File: src/rtl/sap_run_ctrl.sv
// sap_run_ctrl: loads a program over a valid/ready byte port with the core held in reset, then
// gates the core clock enable for run/pause/step and stops on low_halt. Macro: LOAD_CHECKSUM_EN.
module sap_run_ctrl #(
  parameter int ADDR_W      = 4,
  parameter int DATA_W      = 8,
  parameter int STEP_CYCLES = 6
) (
  input  logic              clk_i,
  input  logic              clr_i,
  input  logic              load_i,
  input  logic              start_i,
  input  logic              step_i,
  input  logic              stop_i,
  input  logic              host_valid_i,
  output logic              host_ready_o,
  input  logic [DATA_W-1:0] host_data_i,
  input  logic              host_last_i,
  input  logic              low_halt_i,
  output logic              cpu_en_o,
  output logic              cpu_clr_o,
  output logic              ram_we_o,
  output logic [ADDR_W-1:0] ram_addr_o,
  output logic [DATA_W-1:0] ram_data_o,
`ifdef LOAD_CHECKSUM_EN
  output logic [DATA_W-1:0] load_sum_o,
`endif
  output logic [2:0]        state_o,
  output logic [7:0]        instr_count_o
);

  localparam int PH_W = (STEP_CYCLES > 1) ? $clog2(STEP_CYCLES) : 1;
  localparam logic [PH_W-1:0] PH_LAST = PH_W'(STEP_CYCLES - 1);

  typedef enum logic [2:0] {
    S_IDLE   = 3'd0,
    S_LOAD   = 3'd1,
    S_RUN    = 3'd2,
    S_PAUSED = 3'd3,
    S_STEP   = 3'd4,
    S_HALTED = 3'd5
  } state_e;

  state_e            state_q, state_d;
  logic [PH_W-1:0]   phase_q;
  logic [7:0]        instr_q;
  logic [ADDR_W-1:0] wr_ptr_q;
  logic              ram_we_q;
  logic [ADDR_W-1:0] ram_addr_q;
  logic [DATA_W-1:0] ram_data_q;

  logic core_en, core_clr, accept, wrap, last_addr, load_entry;

  assign core_en    = (state_q == S_RUN) || (state_q == S_STEP);
  assign core_clr   = (state_q == S_IDLE) || (state_q == S_LOAD);
  assign accept     = host_valid_i && (state_q == S_LOAD);
  assign wrap       = core_en && (phase_q == PH_LAST);
  assign last_addr  = (wr_ptr_q == {ADDR_W{1'b1}});
  assign load_entry = (state_d == S_LOAD) && (state_q != S_LOAD);

  always_comb begin
    state_d = state_q;
    case (state_q)
      S_IDLE: begin
        if (load_i)       state_d = S_LOAD;
        else if (start_i) state_d = S_RUN;
        else if (step_i)  state_d = S_STEP;
      end
      S_LOAD: begin
        // Loading never wraps: the top address ends the load even without host_last.
        if (accept && (host_last_i || last_addr)) state_d = S_IDLE;
      end
      S_RUN: begin
        if (!low_halt_i)  state_d = S_HALTED;
        else if (stop_i)  state_d = S_PAUSED;
      end
      S_PAUSED: begin
        if (load_i)       state_d = S_LOAD;
        else if (start_i) state_d = S_RUN;
        else if (step_i)  state_d = S_STEP;
      end
      S_STEP: begin
        if (!low_halt_i)            state_d = S_HALTED;
        else if (stop_i || wrap)    state_d = S_PAUSED;
      end
      S_HALTED: begin
        if (load_i)       state_d = S_LOAD;
      end
      default:            state_d = S_IDLE;
    endcase
  end

  always_ff @(posedge clk_i) begin
    if (clr_i) begin
      state_q    <= S_IDLE;
      phase_q    <= '0;
      instr_q    <= '0;
      wr_ptr_q   <= '0;
      ram_we_q   <= 1'b0;
      ram_addr_q <= '0;
      ram_data_q <= '0;
    end else begin
      state_q <= state_d;
      // Phase mirrors the core ring counter, so it only moves when the core is enabled.
      if (core_clr) begin
        phase_q <= '0;
        instr_q <= '0;
      end else if (core_en) begin
        phase_q <= wrap ? '0 : phase_q + PH_W'(1);
        if (wrap) instr_q <= instr_q + 8'd1;
      end
      ram_we_q <= accept;
      if (accept) begin
        ram_addr_q <= wr_ptr_q;
        ram_data_q <= host_data_i;
        wr_ptr_q   <= wr_ptr_q + ADDR_W'(1);
      end else if (load_entry) begin
        ram_addr_q <= '0;
        wr_ptr_q   <= '0;
      end
    end
  end

`ifdef LOAD_CHECKSUM_EN
  logic [DATA_W-1:0] load_sum_q;

  always_ff @(posedge clk_i) begin
    if (clr_i || load_entry) load_sum_q <= '0;
    else if (accept)         load_sum_q <= load_sum_q + host_data_i;
  end

  assign load_sum_o = load_sum_q;
`endif

  assign host_ready_o  = (state_q == S_LOAD);
  assign cpu_en_o      = core_en;
  assign cpu_clr_o     = core_clr;
  assign ram_we_o      = ram_we_q;
  assign ram_addr_o    = ram_addr_q;
  assign ram_data_o    = ram_data_q;
  assign state_o       = state_q;
  assign instr_count_o = instr_q;

endmodule

File: config.mk
export PLATFORM = asap7
export DESIGN_NAME = sap_run_ctrl
export DESIGN_NICKNAME = d
export VERILOG_FILES = /design/src/rtl/sap_run_ctrl.sv
export SDC_FILE = /design/constraint.sdc
export NUM_CORES = 1
export LEC_CHECK = 0
export BUFFER_PORTS_ARGS = -buffer_cell BUFx2_ASAP7_75t_R
export CAP_MARGIN = 5
export CORE_ASPECT_RATIO = 2
export CORE_UTILIZATION = 53
export CORNER = BC
export DETAILED_ROUTE_END_ITERATION = 10
export GPL_TIMING_DRIVEN = 0
export MAX_ROUTING_LAYER = M5
export PLACE_DENSITY_LB_ADDON = 0.25
export SYNTH_ARGS = -nofsm -noshare
export SYNTH_HDL_FRONTEND = slang
export SYNTH_SLANG_ARGS = --single-unit
File: constraint.sdc
# times in ps, capacitances in fF
create_clock -name clk_i -period 290 [get_ports clk_i]
set_clock_uncertainty 20 [all_clocks]
set_input_delay 58 -clock clk_i [delete_from_list [all_inputs] [get_ports clk_i]]
set_output_delay 58 -clock clk_i [all_outputs]
set_load 2 [all_outputs]
Yosys cells after proc, flatten, opt, wreduce, memory -nomap -nowiden
Index checks and enable logic that the tools add are counted.

cells by class
  reduce and logical (&&, ||, !) cells = 13
  add/subtract/negate cells = 3
  equality and inequality tests = 9
  mux-type cells = 14

operators by type and width
  kind                 count
  $mux 3               10
  $pmux 3 s5           1
  $mux 4               3
  $eq 3x3->1 const B   3
  $add 8x1->8 const B  1
  $eq 3x1->1 const B   2
  $eq 3x2->1 const B   2
  $add 4x1->4 const B  1
  $eq 4x4->1 const B   1
  $logic_and 1x1->1    4
  $logic_or 1x1->1     4
  $reduce_or 2->1      2
  $add 3x1->3 const B  1
  $logic_not 3->1      1
  $ne 3x1->1 const B   1
  $reduce_and 2->1     1
  $reduce_bool 2->1    1

storage, ports and cells
  input port bits = 17
  output and inout port bits = 27
  flip-flop bits (word level) = 31
  word-level logic and storage cells = 46

Depth between registers and ports, before layout
Gate-level depths: netlist (run 1).

  word-level depth = 11
  mapped depth = 8
  depth with buffers taken out = 7

Least setup slack after synthesis (run 1)
No wires, ideal clock.

  path kind = register to register
  from = reg state_q[1], in the netlist state_o[1]
  to = reg instr_q[7], in the netlist instr_count_o[7]
  setup slack = 56.5 ps
  cell stages (with the launch flop) = 8
  arrival = 198.6 ps
  library setup time = 14.9 ps
  clock period less this slack = 233.5 ps
  data required time = 255.1 ps
  buffers on the path = 1
  path through = DFFHQNx1 BUFx6f XOR2x1 NAND2x2 OR5x1 OR5x1 XNOR2x1 AND2x4

between the ends
  cells in the longest elaborated chain, start to end = 4
  elaborated cells on any way between the ends = 9
  classes of those cells = eq/ne: 3; reduce/logical: 6

RTL lines
  element                                          RTL line  RTL
  from (decl)                                      43        state_e state_q, state_d;
  from (signal assigned)                           102       state_q <= state_d;
  $eq 3x2->1 / $eq 3x3->1 (equally long branches)  53        assign core_en = (state_q == S_RUN) || (state_q == S_STEP);
  $logic_or 1x1->1                                 53
  $logic_and 1x1->1                                56        assign wrap = core_en && (phase_q == PH_LAST);
  $reduce_and 2->1 (no line)                       n/a
  to (signal assigned)                             109       if (wrap) instr_q <= instr_q + 8'd1;
  to (decl)                                        45        logic [7:0] instr_q;

Parallel ways exist; a longest one is shown, timed or not.
A chain may end at the register's enable or synchronous reset.

Worst setup path in the final report (run 1)
  from = reg state_q[2], in the netlist state_o[2]
  to = out host_ready_o

between the ends
  cells in the longest elaborated chain, start to end = 1

RTL lines
  element     RTL line  RTL
  $eq 3x1->1  134       assign host_ready_o = (state_q == S_LOAD);
  to (decl)   15        output logic host_ready_o,

No other way between the ends.

==> run_results.csv, run 1 <==
group,metric,value,unit
outcome,status,"finished clean",
worst_hold_path,hold_path_end,"state_o[2]",
setup_path,r2r-start,"state_o[2]",
clocking,clk_pin_slew,22,ps
setup_path,worstPathArrival,181,ps
sta,fmax,3860,MHz
sta,rsz0062_at_grt,"false",
finish,drive_above_1_share,40.8,%
routing,wl_per_cell,1.40,microns
pwr,ir_drop,6.25,mV
setup_path,r2r_cells,8,
yosys,synth_top_area_share,40.1,%
sta,period_needed,259,ps
routing,firstDrtPassIters,4,
routing,m3_length,232,microns
clocking,cts-resized-gates,0,
clocking,root_buffer,"BUFx2",
pwr,fin_total_pwr,0.396,mW
pwr,power_leakage,17.3,nW
clocking,ctsLongestPathBuffers,2,
yosys,ys_seq_elements,31,
routing,wl_m2,132,microns
finish,layout_commonest_cell,"BUFx2",
yosys,ys.warnings.count,1,
yosys,ys_types,31,
sta,finalMaxSlewViolations,0,
finish,fin_nets,244,
routing,drt_iter0_drc,39,
routing,postRouteAntennaNets,0,
setup_path,r2r_slack,46,ps
yosys,seq_area_frac_synth,40.1,%
routing,drc,0,
worst_hold_path,hp-class,"primary input to register",
sta,tns,0,ps
clocking,cts_made_buffers,5,
finish,layout_common_cells,"BUFx2, INVx1, DFFHQNx1",
die,ios,44,
yosys,netlist_area,22.5,sq um
place,dpl_cell_area,27.6,sq um
die,die_w,6.61,microns
setup_path,r2r_end,"wr_ptr_q[3]",
place,port_buffers,43,
global_routing,grt_max_degree,11,
clocking,cts.sinks,31,
sta,setup_viol,0,
worst_hold_path,whs_path_depth,2,
setup_path,required,212,ps
clocking,tritoncts,"built",
pwr,power_per_cell_area,14000,mW/mm^2
global_routing,grt_pass1_vias,1687,
place,dp_hpwl,331,microns
finish,diodes,0,
yosys,syn_nets,194,
finish,register_area,9.04,sq um
finish,finalInstanceArea,28.4,sq um
routing,dr_wl_m4,27,microns
routing,viasPerCell,5.59,
finish,fillers,227,
die,die_y,11.2,microns
worst_hold_path,holdCritStartpoint,"clr_i",
place,finalWeightedCongestion,0.566,
yosys,yosysTopAreaCell,"DFFHQNx1",
routing,routed_wl,412,microns
sta,finalCritPeriodShare,89.3,%
clocking,clkLatencyLatePin,37,ps
global_routing,grt_overflow,0,
yosys,synthCells,177,
setup_path,critical_path_class,"register to output port",
die,coreArea,40.4,sq um
clocking,holdBufCountCts,0,
setup_path,crit_path_max_fanout,10,
yosys,yosys-top-cells-area,"DFFHQNx1, INVx1, OA211x2, OAI22x1, AND3x1",
global_routing,grt_pass1_wl,687,microns
die,die-area,74.1,sq um
setup_path,cp-end-kind,"output port",
sta,final_hold_viol_count,0,
flow_run,drv_cap,0,
routing,vias,1643,
clocking,post-cts-setup-buffer-count,0,
finish,multi_input_area,11.1,sq um
die,initial_utilization,55.7,%
sta,worst_pin_slew,45.1,ps
yosys,avgSynthCellArea,0.127,sq um
sta,max_slew_margin,85.9,%
setup_path,startpoint_type,"register",
clocking,cts-htree-levels,2,
finish,area_delta_synth_final,26.0,%
global_routing,track_usage,9.47,%
die,rows,33,
area by class of cell:
type                       count  area share (%)
multi-input combinational    100            39.0
sequential                    31            31.9
timing repair buffer          43            11.0
tap                           66            6.78
inverter                      37            5.76
buffer                         9            2.83
clock buffer                   7            2.52
clock inverter                 1           0.257
power breakdown:
group	leakage, nW	switching (mW)	total (mW)	internal (mW)
Clock	0.582	0.0585	0.115	0.0565
Combinational	11.7	0.0560	0.104	0.0477
Sequential	5.09	0.00400	0.178	0.174
Total	17.3	0.118	0.396	0.278
cells in the mapped netlist, drive strengths merged:
library cell,count
NAND2,9
NAND3,1
AO31,1
INV,37
AO32,1
OR4,3
XOR2,1
NOR2,5
OR5,2
XNOR2,6
AND4,2
DFFHQN,31
AND2,9
OR2,1
OA211,11
OA21,4
OAI22,7
AOI211,1
OAI21,5
AOI221,1
NOR3,1
AND5,2
OR3,7
AO21,10
BUF,9
AND3,10
cells by family (layout without fill, tap and decap cells):
kind of cell,count (synthesis),after routing,share of synthesized area [%]
buffers and inverters,46,97,10.8
XOR/XNOR,7,7,5.11
flip-flops,31,31,40.1
AND/OR/NAND/NOR,52,52,22.2
AO/OA/AOI/OAI,41,41,21.7
registers in the layout, summed over array words and instances (netlist names):
| name | cells |
|---|---|
| ram_we_o | 1 |
| phase_q | 3 |
| ram_data_o | 8 |
| instr_count_o | 8 |
| ram_addr_o | 4 |
| state_o | 3 |
| wr_ptr_q | 4 |
worst max-delay path: stages (launching register included):
cell and delay (ps):
DFFHQNx1 42, BUFx6f 17, AND2x2 19, AND2x2 19, BUFx2 24, BUFx2 20
through the flow:
stage | hold slack, ps | cells | setup WS, ps | util [%]
after floorplan | 14.7 | 177 | 56.5 | -
after global placement | 15.6 | 286 | 47.9 | 68.3
after detailed placement | 15.6 | 286 | 48.1 | 68.3
after CTS | 12.7 | 294 | 30.1 | 70.2
after global routing | 12.3 | 294 | 23.3 | 70.2
final | 13.2 | 294 | 30.9 | 70.2
how the worst max path moves through the flow:
stage                           from                to  slack, ps
final                     state_o[2]      host_ready_o         31
after global routing      state_o[2]      host_ready_o         23
after CTS                 state_o[2]      host_ready_o         30
after detailed placement  state_o[2]  instr_count_o[7]         48
after global placement    state_o[2]  instr_count_o[7]         48
after floorplan           state_o[1]  instr_count_o[7]         57
metal layers:
layer,up-vias,track usage [%],part of all wire (%)
M1,686,-,-
M2,835,12.4,32
M3,93,17.0,56
M4,29,2.20,6.6
M5,0,3.25,4.6
M6,0,-,0
M7,-,-,0
(Power assumes the default switching activity.)
==> run 2, diff against run 1 <==
CORE_MARGIN = 1.5   (was default)
CORE_UTILIZATION = 55   (was 53)
CTS_BUF_LIST = BUFx4_ASAP7_75t_R BUFx8_ASAP7_75t_R   (was default)
==> run_results.csv, run 2 (synthesis gave the netlist of run 1 again) <==
group,metric,value,unit
place,dp_slack,47.7,ps
global_routing,grt_max_degree,11,
sta,period_needed,263,ps
clocking,cts_made_buffers,5,
finish,layout_common_cells,"BUFx2, INVx1, DFFHQNx1",
routing,drc,0,
routing,viasPerCell,5.56,
sta,rsz0062_at_grt,"false",
die,rows,33,
setup_path,worstPathArrival,185,ps
setup_path,cp-end-kind,"output port",
place,finalWeightedCongestion,0.577,
routing,vias,1635,
clocking,post-cts-setup-buffer-count,0,
die,initial_utilization,56.4,%
global_routing,gr-usage-m4,2.34,%
die,ios,44,
finish,finish.utilization,71.1,%
clocking,root_buffer,"BUFx4",
sta,final_hold_viol_count,0,
sta,worst_pin_slew,42.3,ps
sta,fmax,3800,MHz
pwr,power_per_cell_area,14100,mW/mm^2
routing,postRouteAntennaNets,0,
die,die_y,12.1,microns
flow_run,drv_cap,0,
sta,tns,0,ps
clocking,cts-htree-levels,2,
setup_path,startpoint_type,"register",
finish,layout_commonest_cell,"BUFx2",
pwr,power_leakage,17.4,nW
clocking,cts-resized-gates,0,
finish,drive_above_1_share,40.8,%
setup_path,required,212,ps
sta,worst_slack,26.5,ps
die,die-area,90.7,sq um
finish,fin_nets,244,
routing,wl_m2,137,microns
pwr,ir_drop,5.02,mV
place,port_buffers,43,
pwr,fin_total_pwr,0.400,mW
global_routing,grt_pass1_vias,1732,
sta,finalCritPeriodShare,90.9,%
clocking,holdBufCountCts,0,
global_routing,grt_pass1_wl,731,microns
routing,routed_wl,431,microns
global_routing,grt_util_m2,9.60,%
routing,drt_iter0_drc,46,
routing,dr_wl_m4,30,microns
clocking,clkLatencyLatePin,41,ps
finish,area_delta_synth_final,26.1,%
sta,max_slew_margin,86.8,%
clocking,clk_pin_slew,16,ps
routing,wl_per_cell,1.47,microns
global_routing,track_usage,7.78,%
routing,m3_length,228,microns
routing,firstDrtPassIters,3,
setup_path,crit_path_max_fanout,10,
finish,fillers,246,
worst_hold_path,hp-class,"primary input to register",
outcome,status,"finished clean",
global_routing,grt_overflow,0,
global_routing,busiest_layer,"M3",
die,coreArea,39.9,sq um
sta,setup_viol,0,
global_routing,m3_usage,13.5,%
setup_path,critical_path_class,"register to output port",
place,dp_hpwl,351,microns
die,die_w,7.53,microns
sta,finalHoldWorstSlack,11.2,ps
clocking,cts.sinks,31,
finish,diodes,0,
clocking,ctsLongestPathBuffers,2,
clocking,tritoncts,"built",
sta,finalMaxSlewViolations,0,
-- run 2: changes by cell type in the layout (fill, tap and decap cells not counted) --
cell and delta:
BUFx4 +5, BUFx4f -1, BUFx8 +1, INVx2 +1
BUFx12 -1, BUFx2 -5
-- run 2: routing by layer --
layer / share of wire (%) / vias up
M7: 0 / -
M6: 0 / 0
M5: 8.1 / 0
M4: 7.0 / 31
M3: 53 / 77
M2: 32 / 840
M1: - / 687
-- run 2: area by class of cell --
cell class              count  area (sq um)  share of cell area [%]
flip-flops and latches     31          9.04                    31.8
inverters                  37          1.63                    5.75
multi-input cells         100          11.1                    38.9
plain buffers               9         0.802                    2.82
well taps                  66          1.92                    6.78
clock inverters             2         0.131                   0.462
repair buffers             43          3.13                    11.0
clock buffers               6         0.685                    2.41
-- run 2: metrics by stage --
stage | instances | instance area, sq um
floorplan | 177 | 22.5
global placement | 286 | 27.6
detailed placement | 286 | 27.6
CTS | 294 | 28.4
global route | 294 | 28.4
finish | 294 | 28.4
-- run 2: critical path, cell delays in order (launching register included) --
cell and delay [ps]:
DFFHQNx1 40, BUFx6f 17, AND2x2 19, AND2x2 20, BUFx2 26, BUFx2 20
-- run 2: path summary, 6_finish.rpt --
path,from,end,slack [ps],cells after the start
worst max-delay path,state_o[2],host_ready_o,27,5
worst min-delay path,clr_i,state_o[2],11,2
worst max register to register,state_o[2],instr_count_o[7],48,7
worst min register to register,ram_addr_o[0],ram_addr_o[0],16,1
-- run 2: power breakdown --
group	total (mW)	switching [mW]	internal (mW)
logic	0.104	0.0564	0.0477
clock network	0.118	0.0582	0.0595
registers	0.179	0.00396	0.175
total	0.400	0.119	0.282
